## config.mk

```make
export PLATFORM = ihp-sg13g2
export DESIGN_NAME = frame_loader
export DESIGN_NICKNAME = d
export VERILOG_FILES = /design/src/rtl/frame_loader.sv
export SDC_FILE = /design/constraint.sdc
export NUM_CORES = 1
export LEC_CHECK = 0
export BUFFER_PORTS_ARGS = -buffer_cell sg13g2_buf_1
export CAP_MARGIN = 20
export CORE_MARGIN = 22
export CORE_UTILIZATION = 41
export DETAILED_ROUTE_END_ITERATION = 10
export MAX_ROUTING_LAYER = Metal4
export PLACE_DENSITY = 0.75
export SYNTH_ARGS = -nofsm -noshare
export SYNTH_HDL_FRONTEND = slang
export SYNTH_SLANG_ARGS = --single-unit
```

## constraint.sdc

```tcl
create_clock -name clk -period 1.7 [get_ports clk]
set_clock_uncertainty 0.1 [all_clocks]
set_input_delay 0.255 -clock clk [delete_from_list [all_inputs] [get_ports clk]]
set_output_delay 0.255 -clock clk [all_outputs]
set_load 0.03 [all_outputs]
```

## src/rtl/frame_loader.sv

```systemverilog
`default_nettype none
// ============================================================================
// Module      : frame_loader
// Description : Walks a WIDTH x HEIGHT frame in raster order, either filling
//               it with zero or loading it from a ready/valid pixel stream,
//               and issues one registered frame-RAM write per pixel.
// Revision    : 1.0 - initial release
// ============================================================================
module frame_loader #(
    parameter int WIDTH   = 6,
    parameter int HEIGHT  = 6,
    parameter int XSZ     = 3,
    parameter int YSZ     = 3,
    parameter int ADDR_SZ = 6,
    parameter int COL_SZ  = 3
) (
    input  logic               clk,
    input  logic               resetn,
    input  logic               start,
    input  logic               clearMode,
    input  logic               abort,
    input  logic [COL_SZ-1:0]  pixIn,
    input  logic               pixValid,
    output logic               pixReady,
    output logic               wrEn,
    output logic [ADDR_SZ-1:0] wrAddr,
    output logic [COL_SZ-1:0]  wrData,
    output logic [XSZ-1:0]     xOut,
    output logic [YSZ-1:0]     yOut,
    output logic               busy,
    output logic               frameDone
);

    localparam logic [1:0]     c_IDLE   = 2'd0;
    localparam logic [1:0]     c_CLEAR  = 2'd1;
    localparam logic [1:0]     c_LOAD   = 2'd2;
    localparam logic [1:0]     c_DONE   = 2'd3;
    localparam logic [XSZ-1:0] c_LAST_X = XSZ'(WIDTH - 1);
    localparam logic [YSZ-1:0] c_LAST_Y = YSZ'(HEIGHT - 1);

    logic [1:0]         r_state;
    logic [1:0]         w_nextState;
    logic               w_advance;
    logic               w_lastPixel;
    logic [ADDR_SZ-1:0] w_addr;

    assign w_lastPixel = (xOut == c_LAST_X) && (yOut == c_LAST_Y);

    // Row-major address; the six-column case avoids a multiplier.
    generate
        if (WIDTH == 6) begin : g_shiftAdd
            assign w_addr = (ADDR_SZ'(yOut) << 2) + (ADDR_SZ'(yOut) << 1) + ADDR_SZ'(xOut);
        end else begin : g_mult
            assign w_addr = ADDR_SZ'(yOut) * ADDR_SZ'(WIDTH) + ADDR_SZ'(xOut);
        end
    endgenerate

    always_comb begin
        w_nextState = r_state;
        w_advance   = 1'b0;
        case (r_state)
            c_IDLE: begin
                if (start) begin
                    w_nextState = clearMode ? c_CLEAR : c_LOAD;
                end
            end
            c_CLEAR, c_LOAD: begin
                // abort wins over any pixel advance in the same cycle
                if (abort) begin
                    w_nextState = c_IDLE;
                end else if ((r_state == c_CLEAR) || pixValid) begin
                    w_advance = 1'b1;
                    if (w_lastPixel) begin
                        w_nextState = c_DONE;
                    end
                end
            end
            c_DONE:  w_nextState = c_IDLE;
            default: w_nextState = c_IDLE;
        endcase
    end

    assign pixReady  = (r_state == c_LOAD);
    assign busy      = (r_state != c_IDLE);
    assign frameDone = (r_state == c_DONE);

    always_ff @(posedge clk or negedge resetn) begin
        if (!resetn) begin
            r_state <= c_IDLE;
        end else begin
            r_state <= w_nextState;
        end
    end

    always_ff @(posedge clk or negedge resetn) begin
        if (!resetn) begin
            xOut <= '0;
            yOut <= '0;
        end else if ((r_state == c_IDLE) && start) begin
            xOut <= '0;
            yOut <= '0;
        end else if (w_advance) begin
            if (xOut == c_LAST_X) begin
                xOut <= '0;
                yOut <= (yOut == c_LAST_Y) ? '0 : yOut + 1'b1;
            end else begin
                xOut <= xOut + 1'b1;
            end
        end
    end

    always_ff @(posedge clk or negedge resetn) begin
        if (!resetn) begin
            wrEn   <= 1'b0;
            wrAddr <= '0;
            wrData <= '0;
        end else begin
            wrEn <= w_advance;
            if (w_advance) begin
                wrAddr <= w_addr;
                wrData <= (r_state == c_CLEAR) ? '0 : pixIn;
            end
        end
    end

endmodule
`default_nettype wire
```

# Word-level counts from Yosys, hierarchy flattened
# Cells that the tools add are included.
# op_classes
n_mux,17
n_eq_ne,8
n_addsub,4
reduce_logical,10
# op_table
operator,count
$mux W3,8
$mux W2,5
$add A3 B1 Y3 const B,2
$add A5 B4 Y6,1
$add A6 B3 Y6,1
$eq A3 B3 Y1 const B,2
$ne A3 B3 Y1 const B,2
$pmux W2 S3,1
$reduce_bool A2 Y1,3
$eq A2 B2 Y1 const B,2
$mux W1,3
$reduce_and A3 Y1,1
$eq A2 B1 Y1 const B,1
$logic_and A1 B1 Y1,2
$logic_not A2 Y1,1
$ne A2 B2 Y1 const B,1
$reduce_and A2 Y1,1
$reduce_or A2 Y1,1
$logic_or A1 B1 Y1,1
# totals
input_bits,9
output_inout_bits,19
regBits,18
wordCells,45

# Depth between registers and ports, before layout
# Gate-level depths: netlist of run 1.
# logic_depth
depth_word,7
mapped_depth,6
mapped_depth_nobuf,5

# Worst setup path before layout of run 1
# No wires, ideal clock.
# synth_path
kind,reg-to-reg
from,reg yOut[0]
to,reg yOut[2]
stages_incl_launch_ff,5
setup_time_ns,0.124
n_path_buf,0
arrival_time_ns,0.893
required_time_ns,1.476
synth_period_minus_slack_ns,1.117
setup_slack_ns,0.583
cell_sequence,dfrbpq_1 > nor2b_2 > nand3_1 > or4_1 > a21oi_1
# synth_between
elab_chain_cells,5
elab_cells_between_ends,6
classes_between,add/sub (1); eq/ne (1); mux (4)
# synth_rtl
element,line_no,source
"start, declared",29,"output logic [YSZ-1:0] yOut,"
"start signal, assigned",105,yOut <= (yOut == c_LAST_Y) ? '0 : yOut + 1'b1;
$add A3 B1 Y3 / $eq A3 B3 Y1 (equally long branches),105,
$mux W3 (*),105,
$mux W3 (*),103,if (xOut == c_LAST_X) begin
$mux W3 (*),102,end else if (w_advance) begin
$mux W3 (*),99,end else if ((r_state == c_IDLE) && start) begin
# Mark *: on every way between the ends. The rest lies on a longest branch, timed or not. The select of a mux whose other input is x is not followed.
# A chain may end at the register's enable or synchronous reset.

# Worst setup path in the final report of run 1
# layout_path
from,reg r_state[1]
to,reg wrData[1]
# layout_between
elab_chain_cells,5
elab_cells_between_ends,8
classes_between,eq/ne (2); mux (4); reduce/logical (2)
# layout_rtl
element,line_no,source
"start, declared",41,logic [1:0] r_state;
"start signal, assigned",89,r_state <= c_IDLE;
"start signal, assigned",91,r_state <= w_nextState;
$eq A2 B1 Y1,"61, 71, 121",
$logic_or A1 B1 Y1,71,end else if ((r_state == c_CLEAR) || pixValid) begin
$mux W1,71,
$mux W1,69,if (abort) begin
$mux W1,61,case (r_state)
"end signal, assigned",121,wrData <= (r_state == c_CLEAR) ? '0 : pixIn;
"end, declared",27,"output logic [COL_SZ-1:0] wrData,"
# Parallel ways exist; a longest one is shown, timed or not.

==> results of run 1 <==
report_power, final:
group	switching (W)	internal, W
logic	0.000149	0.0000719
clock network	0.0000883	0.0000619
registers	0.0000322	0.000669
area by class of cell:
cell class	count	area share, %
Sequential cell	18	42.9
Timing Repair Buffer	38	13.4
Multi-Input combinational cell	76	39.1
Inverter	7	1.85
Clock inverter	2	0.530
Clock buffer	5	2.21
sequential cells by signal, indices dropped and copies added (netlist names):
name / flops
wrEn: 1
wrAddr: 6
xOut: 3
wrData: 3
yOut: 3
r_state: 2
placed cells by master (no fill, tap or decap), types with 2 or more instances in the layout:
| master | instances |
|---|---|
| buf_1 | 38 |
| dfrbpq_1 | 18 |
| nand2_1 | 11 |
| o21ai_1 | 11 |
| inv_1 | 9 |
| nor2_1 | 8 |
| nor2b_1 | 6 |
| buf_2 | 5 |
| and2_1 | 4 |
| xnor2_1 | 4 |
| mux2_1 | 4 |
| nand2b_1 | 3 |
| a22oi_1 | 3 |
| or4_1 | 3 |
| nand3b_1 | 2 |
| or2_1 | 2 |
| a221oi_1 | 2 |
| a21o_1 | 2 |
metal layers:
layer | up-vias | GRT usage, % | part of all wire [%] | wire length, µm
Metal4 | 0 | 0 | 1.2 | 39
Metal1 | 453 | - | - | -
Metal5 | - | - | 0 | 0
Metal2 | 355 | 10.4 | 54 | 1800
Metal3 | 14 | 6.49 | 45 | 1500
kinds of logic (layout without fill, tap and decap cells):
group	count (synthesis)	after routing	synth area share, %
and+or+nand+nor	46	46	23.8
AOI/OAI and AO/OA	21	21	12.3
DFF	18	18	48.3
buffers and inverters	15	52	7.65
xor gates and xnor gates	5	5	3.98
muxes	4	4	3.98
final timing paths:
check,start,end,slack [ps],depth (start not counted)
min in group asynchronous,resetn,yOut[0]$_DFFE_PN0P_,240,1
hold reg to reg,wrData[2]$_DFFE_PN0P_,wrData[2]$_DFFE_PN0P_,190,2
hold / removal,pixIn[0],wrData[0]$_DFFE_PN0P_,140,3
setup / recovery,r_state[1]$_DFFE_PN0P_,wrData[1]$_DFFE_PN0P_,360,6
setup reg to reg,r_state[1]$_DFFE_PN0P_,wrData[1]$_DFFE_PN0P_,360,6
max in group asynchronous,resetn,wrData[1]$_DFFE_PN0P_,980,2
metrics by stage:
step	setup WS [ps]	cell area, µm²	power, W	util (%)	cells
global route	256	2060	0.00112	48.3	146
floorplan	583	1830	0.000871	-	109
CTS	364	2060	0.00108	48.3	146
detailed placement	385	2000	0.000938	47.0	139
global placement	441	2000	0.000929	47.0	139
finish	365	2060	0.00107	48.3	146
worst reg2reg max path, delay by kind of cell (launching register included):
family / cells / stage delay [ps]
compound gates: 2 / 220
buf+inv: 2 / 350
flops: 1 / 260
simple gates: 2 / 270
==> run summary, run 1 <==
Crit-path max cell delay - 260 ps
CP Buf/Inv Count - 2
HPWL after DPL - 2.76 mm
RSZ-0062 raised after global routing - no
Fillers - 274
H-Tree Depth - 2
Critical path type - flip-flop to flip-flop
CTS Hold Bufs - 0
Starting Density - 42.9%
Top cell type's share of synthesized area - 48.3%
Crit path max-delay cell type - dfrbpq_1
Synth top area cells - dfrbpq_1 48%, o21ai_1 5.5%, nand2_1 4.4%, mux2_1 4.0%, nor2_1 3.2%
Gr ovfl total - 0
Cell repeated most along the worst path - buf_1
Worst Hold Slack - 138 ps
CTS tree - built
Post-Syn Area - 1830 µm²
DRT Pass-1 Iters - 4
# Taps - 0
FF/Latch Area - 882 µm²
Top cells by count, synth - 18 x dfrbpq_1, 11 x nand2_1, 11 x o21ai_1
Worst EP required - 1650 ps
Sink Count - 18
Seq/Total Area, Yosys - 48.3%
Max-cap violations - 0
CTS clock-pin slew for the worst setup and hold paths - 50 ps
Routed length per instance - 22.9 µm
Cell Pwr Density - 522 nW/µm²
DRT antenna net count - 0
Pins over their fanout limit - 0
CORE AREA - 4260 µm²
Critical path data arrival time - 1290 ps
Maximum fanout along the worst path - 8
RD Place Congestion - 0.693
Die ar. - 12,300 µm²
Maximum vdd ir drop - 0.00445 V
I/O Pins - 28
Distinct cells, synth - 31
Crit end category - flip-flop
Tightest Pin Transition - 208 ps
Fin nets - 155
Max Slew Vio Count - 0
Post_cts resized - 0
Post-route clock period utilization - 78.5%
Routed WL - 3.34 mm
Final setup fails - 0
Vias - 822
Pleak - 141 nW
Average size of a mapped cell - 16.7 µm²
Synth Instances - 109
Root Driver - buf_2
Maximum clock rate - 749 MHz
Die height - 111 µm
Area of the multi-input gates - 804 µm²
Number of DRC markers in iteration 0 - 41
CP Launch Type - flip-flop
Global-route wire length before repair - 5.46 mm
Outcome - finished clean
# port buffers - 27
Min-delay worst type - primary input to flip-flop
CTS Buffer Depth - 2
Setup TNS Final - 0 ps
Vias/cell - 5.63
Largest net degree at the start of global routing - 9
#FFs+latches synth - 18
Rel. slew slack - 91.7%
P&R area growth vs syn - 12.6%
Cell row count - 17
Endpoints failing hold - 0
Cell Chain, Critical Path - nand2b_1 > a21o_2 > buf_1 > buf_1 > nand2_1 > o21ai_1
N_diodes - 0
Share of post-route cells with drive strength above 1 - 6.85%
Leading area contributor after synthesis - dfrbpq_1
Setup bufs post-CTS - 0
Initial antenna violation count - 0
Residual DRC - 0
TritonCTS Buffers - 5
Net count after synthesis - 118
Clock Latency Late Sink - 190 ps
Tmin final - 1340 ps
Die W - 111 µm
Vias in the first global route - 887
Yosys warning total - 1
Top FF cell, synth - dfrbpq_1
CP top delay family - buffers and inverters
Most frequent cell after synthesis - dfrbpq_1
Total GRT Usage - 5.73%
No activity file was read; power rests on OpenSTA's default activity.
==> run 2: changes to the inputs <==
Settings changed: ABC_AREA set to 1, PLACE_DENSITY 0.75 to 0.76.
Clock period 1.7 ns to 1.3 ns, I/O delays scaled along.
==> run 2 against run 1 <==
Against the previous run:
- global-route usage up 0.41 points
- maximum frequency grew 11%
- first-iteration DRC count down 7.3%
- area after synthesis fell by 5.6%
- final cell count up 8.9%
- worst hold slack got worse by 63 ps
- worst setup slack got worse by 270 ps
- sequential cell count is the same
- non-clock buffer count fell by 5
- critical path type unchanged
- largest power group unchanged
==> run summary, run 2 <==
RSZ-0062 raised after global routing - no
# port buffers - 27
R2r endpoint - r_state[1]$_DFFE_PN0P_
Average size of a mapped cell - 14.2 µm²
Reg power frac - 54.3%
Leading cell types in the layout, fill and taps excluded - 33 x buf_1, 26 x nand2_1, 18 x inv_1, 16 x dfrbpq_1, 14 x o21ai_1
P_sw - 0.000748 W
Share of post-route cells with drive strength above 1 - 9.43%
XOR/XNOR share of the synthesized area - 2.53%
CORE AREA - 3890 µm²
Net count after synthesis - 130
HP Start - pixIn[2]
Max Slew Vio Count - 0
Crit path max-delay cell type - dfrbpq_1
Setup bufs post-CTS - 0
Post-synthesis compound-gate area fraction - 13.4%
N_diodes - 0
Root Driver - buf_2
Fin nets - 168
CTS Buffer Depth - 2
WHS Endpoint - wrData[2]$_DFFE_PN0P_
Worst EP required - 1260 ps
Util after Layout - 51.9%
Cell depth of the worst flop-to-flop path - 6
Pins over their fanout limit - 0
Worst r2r src - xOut[0]$_DFFE_PN0P_
H-Tree Depth - 2
#FFs+latches synth - 18
Post-Syn Area - 1720 µm²
Maximum fanout along the worst path - 5
Synth Instances - 121
Top cell type's share of synthesized area - 51.2%
Synth top area cells - dfrbpq_1 51%, nand2_1 11%, o21ai_1 7.4%, nand3_1 5.3%, inv_1 5.1%
Total GRT Usage - 6.14%
Largest Register - wrAddr
Largest net degree at the start of global routing - 9
Outcome - finished clean
Die ar. - 11,800 µm²
Internal power - 0.00133 W
TritonCTS Buffers - 5
Cell repeated most along the worst path - o21ai_1
Multiplexer area fraction after synthesis - 0%
Cell Pwr Density - 1030 nW/µm²
Global-route wire length before repair - 5.65 mm
Clk network pwr share - 9.7%
Routed length per instance - 21.9 µm
Vias - 902
# Taps - 0
Max reg flops - 6
Routed WL - 3.49 mm
Gr ovfl total - 0
Final setup fails - 0
Number of DRC markers in iteration 0 - 38
RD Place Congestion - 0.620
DRT antenna net count - 0
Sink Count - 18
Pleak - 121 nW
Leading area contributor after synthesis - dfrbpq_1
Rel. slew slack - 91.0%
Residual DRC - 0
Initial antenna violation count - 0
Worst reg2reg setup slack - 100 ps
Vias in the first global route - 936
Largest family of logic cells by synthesized area - simple AND/OR/NAND/NOR gates
Vias/cell - 5.67
Combinational share of power - 36.0%
Starting Density - 44.3%
Die W - 109 µm
Seq/Total Area, Yosys - 51.2%
Number of instances in the placed design - 152
Die height - 109 µm
CP Launch Type - flip-flop
Min-delay worst type - primary input to flip-flop
Cell Chain, Critical Path - inv_1 > nor3_2 > nand3_1 > o21ai_1 > o21ai_1 > o21ai_1
Tot Pwr - 0.00208 W
Most common library cell in the layout ignoring fill and taps - buf_1
HPWL after DPL - 2.87 mm
Crit end category - flip-flop
Max-cap violations - 0
Worst Hold Slack - 74.9 ps
Clock Latency Late Sink - 190 ps
Layout Cells excl Fill - 159
Tmin final - 1200 ps
Yosys warning total - 1
Maximum vdd ir drop - 0.00579 V
P&R area growth vs syn - 17.1%
Endpoints failing hold - 0
CTS tree - built
Top cells by count, synth - 26 x nand2_1, 18 x dfrbpq_1, 16 x inv_1
Hold depth - 3
Tightest Pin Transition - 226 ps
CTS clock-pin slew for the worst setup and hold paths - 60 ps
Simple-gate share of the synthesized area - 25.9%
Post-route clock period utilization - 92.4%
Distinct cells, synth - 19
Crit-path max cell delay - 220 ps
Setup TNS Final - 0 ps
Top FF cell, synth - dfrbpq_1
Cell row count - 16
I/O Pins - 28
Sw Share - 36.0%
DRT Pass-1 Iters - 4
Maximum clock rate - 832 MHz
Critical path data arrival time - 1160 ps
Critical path type - flip-flop to flip-flop
Most frequent cell after synthesis - nand2_1
run 2: cell types whose count changed in the layout (fill, tap and decap cells not counted), moves of 3 or more:
cell / previous run / this run
a21oi_1: 1 / 9
and2_1: 4 / 0
buf_1: 38 / 33
inv_1: 9 / 18
mux2_1: 4 / 0
nand2_1: 11 / 26
nand3_1: 1 / 10
nor2b_1: 6 / 0
o21ai_1: 11 / 14
or4_1: 3 / 0
run 2: metrics by stage:
| step | cell area, µm² | worst slack, ps |
|---|---|---|
| floorplan | 1720 | 139 |
| global placement | 1950 | 111 |
| detailed placement | 1950 | 51.6 |
| CTS | 2000 | 28.6 |
| global route | 2020 | 13.6 |
| finish | 2020 | 98.6 |
run 2: logic make-up (layout without fill, tap and decap cells):
group	count (synthesis)	count (layout)
and+or+nand+nor	55	55
DFF	18	18
xor gates and xnor gates	3	3
AOI/OAI and AO/OA	25	25
buffers and inverters	20	58
run 2: final cells by class:
class                      count  area (µm²)
inverter                      18         105
multi-input combinational     83         731
sequential                    18         885
clock inverter                 2        10.9
timing repair buffer          33         240
clock buffer                   5        45.4
fill                         247        1870
run 2: per-layer routing:
layer	up-vias	GRT usage, %	part of all wire [%]	wire length, µm
Metal1	480	-	-	-
Metal2	394	11.2	51	1790
Metal3	28	6.92	45	1560
Metal4	0	0	4.0	139
Metal5	-	-	0	0
run 2: worst max-delay path by stage:
stage,start,endpoint,slack (ps)
3_3_place_gp,xOut[2]$_DFFE_PN0P_,r_state[0]$_DFFE_PN0P_,110
6_report,xOut[0]$_DFFE_PN0P_,r_state[1]$_DFFE_PN0P_,100
5_1_grt,r_state[1]$_DFFE_PN0P_,yOut[2]$_DFFE_PN0P_,10
2_1_floorplan,xOut[2]$_DFFE_PN0P_,r_state[0]$_DFFE_PN0P_,140
3_5_place_dp,xOut[2]$_DFFE_PN0P_,r_state[1]$_DFFE_PN0P_,50
4_1_cts,xOut[2]$_DFFE_PN0P_,r_state[1]$_DFFE_PN0P_,30
run 2: worst max-delay path, delay by kind of cell, from the launching register on:
family	cells	cell delay [ps]
buf+inv	1	110
flops	1	220
simple gates	2	260
compound gates	3	380
run 2: power groups by stage:
stage	clock network, W	logic [W]	registers [W]
floorplan	0	0.000382	0.00127
global placement	0	0.000737	0.00113
detailed placement	0	0.000750	0.00114
CTS	0.000212	0.000756	0.00112
global route	0.000240	0.000831	0.00115
finish	0.000202	0.000749	0.00113
run 2: repair_timing:
item	CTS	global route
endpoints found under the setup margin	0	4
gates resized for setup	0	4
hold buffers	0	0
hold endpoints to repair	0	0
==> run 3: changes to the inputs <==
Settings changed: CELL_PAD_IN_SITES_DETAIL_PLACEMENT set to 2, CELL_PAD_IN_SITES_GLOBAL_PLACEMENT set to 2, CORE_UTILIZATION 41 to 32, PLACE_DENSITY 0.76 to 0.91.
==> run 3 against run 2 <==
Against the previous run:
- non-clock buffer count is 5 higher
- die area is 16% higher
- register-to-register slack better by 20 ps
- sequential share of layout area is 1.8 points lower
- clock power is 36% higher
- via count is 0.89% higher
- worst setup slack better by 21 ps
- final area is 4.0% higher
- sequential power hardly changed
- first-iteration DRC count is 21% lower
- core utilization is 12 points lower
==> run summary, run 3 (synthesis gave the netlist of run 2 again) <==
P&R area growth vs syn - 21.7%
Tmin final - 1180 ps
CORE AREA - 5240 µm²
Hold depth - 3
Endpoints failing hold - 0
Gr ovfl total - 0
DRT Pass-1 Iters - 4
Vias/cell - 5.55
Util after Layout - 40.0%
Crit end category - flip-flop
Vias - 910
Maximum clock rate - 847 MHz
Crit-path max cell delay - 240 ps
Clock Latency Late Sink - 190 ps
Most common library cell in the layout ignoring fill and taps - buf_1
Number of DRC markers in iteration 0 - 30
Pleak - 198 nW
Worst EP required - 1270 ps
Global-route wire length before repair - 6.63 mm
HPWL after DPL - 3.25 mm
Crit path max-delay cell type - dfrbpq_1
Root Driver - buf_4
Sink Count - 18
Pins over their fanout limit - 0
Setup TNS Final - 0 ps
Vias in the first global route - 1,042
Maximum vdd ir drop - 0.00844 V
CTS clock-pin slew for the worst setup and hold paths - 40 ps
# port buffers - 27
Area after DPL - 1970 µm²
Rel. slew slack - 90.5%
CTS tree - built
DRT antenna net count - 0
RD Place Congestion - 0.633
Die height - 117 µm
Fillers - 384
I/O Pins - 28
CP Buf/Inv Count - 1
Critical path type - flip-flop to flip-flop
Largest net degree at the start of global routing - 9
Tightest Pin Transition - 239 ps
Outcome - finished clean
Initial antenna violation count - 0
Final setup fails - 0
Routed length per instance - 25.2 µm
Critical path data arrival time - 1150 ps
Min-delay worst type - primary input to flip-flop
Cell repeated most along the worst path - nand2_1
TritonCTS Buffers - 5
Leading cell types in the layout, fill and taps excluded - 37 x buf_1, 25 x nand2_1, 17 x dfrbpq_1, 15 x inv_1, 14 x o21ai_1
Worst reg2reg setup slack - 120 ps
Cell depth of the worst setup path - 10
Max-cap violations - 0
Die W - 117 µm
Max reg flops - 6
Final Instance Area - 2100 µm²
Cell Pwr Density - 1050 nW/µm²
Share of post-route cells with drive strength above 1 - 12.8%
# Taps - 0
CP top delay family - simple AND/OR/NAND/NOR gates
WL Metal4 - 2 µm
H-Tree Depth - 2
Total GRT Usage - 6.12%
Routed WL - 4.14 mm
Largest Register - wrAddr
CP Launch Type - flip-flop
Residual DRC - 0
Max Slew Vio Count - 0
N_diodes - 0
CTS Hold Bufs - 0
Die ar. - 13,800 µm²
Cell row count - 19
Cell depth of the worst flop-to-flop path - 10
Post-route clock period utilization - 90.8%
Tot Pwr - 0.00221 W
Starting Density - 32.9%
Wl on Metal2 - 2.47 mm
Maximum fanout along the worst path - 7
Fin nets - 173
CTS Buffer Depth - 2
WL Metal3 - 1.67 mm
Cell Chain, Critical Path - inv_1 > nand2_1 > nand3_1 > nand2_1 > nor2_2 > nand2_1 > nand2_1 > nand2_1 > nand3_1 > nand2_1
==> run 3: per-layer routing <==
layer,share of wire (%),up-vias,GRT usage (%)
Metal1,-,496,-
Metal2,60,412,11.5
Metal3,40,2,6.67
Metal4,0.048,0,0
Metal5,0,-,-
==> run 3: final timing paths <==
| check | from | endpoint |
|---|---|---|
| setup / recovery | yOut[0]$_DFFE_PN0P_ | wrAddr[4]$_DFFE_PN0P_ |
| hold / removal | pixIn[0] | wrData[0]$_DFFE_PN0P_ |
| setup reg to reg | yOut[0]$_DFFE_PN0P_ | wrAddr[4]$_DFFE_PN0P_ |
| hold reg to reg | wrAddr[0]$_DFFE_PN0P_ | wrAddr[0]$_DFFE_PN0P_ |
| max in group asynchronous | resetn | xOut[0]$_DFFE_PN0P_ |
| min in group asynchronous | resetn | r_state[0]$_DFFE_PN0P_ |
==> run 3: layout make-up <==
type                       instances  area [µm²]  area share, %
clock buffer                       5        72.6           3.46
clock inverter                     2        10.9          0.519
inverter                          18         111           5.28
multi-input combinational         83         742           35.4
sequential                        18         884           42.1
timing repair buffer              38         278           13.2
==> run 3: report_power, final <==
group          switching, W  internal [W]
Sequential         0.000107       0.00104
Clock              0.000129      0.000146
Combinational      0.000560      0.000229
==> run 3: worst min-delay path, cell delays in order <==
cell and delay, ps:
buf_1 50, nand3_1 40, o21ai_1 40
==> run 3: stage by stage <==
step | hold WS (ps) | std cells | worst slack [ps]
2_1_floorplan | 192 | 121 | 139
3_3_place_gp | 177 | 155 | 83.5
3_5_place_dp | 188 | 155 | 81.0
4_1_cts | 74.5 | 162 | 57.6
5_1_grt | 94.7 | 164 | -25.0
6_report | 81.5 | 164 | 119
==> run 3: repair_timing <==
| action | 4_1_cts | 5_1_grt |
|---|---|---|
| resized for setup | 0 | 9 |
| endpoints found under the setup margin | 0 | 10 |
| setup buffers | 0 | 2 |
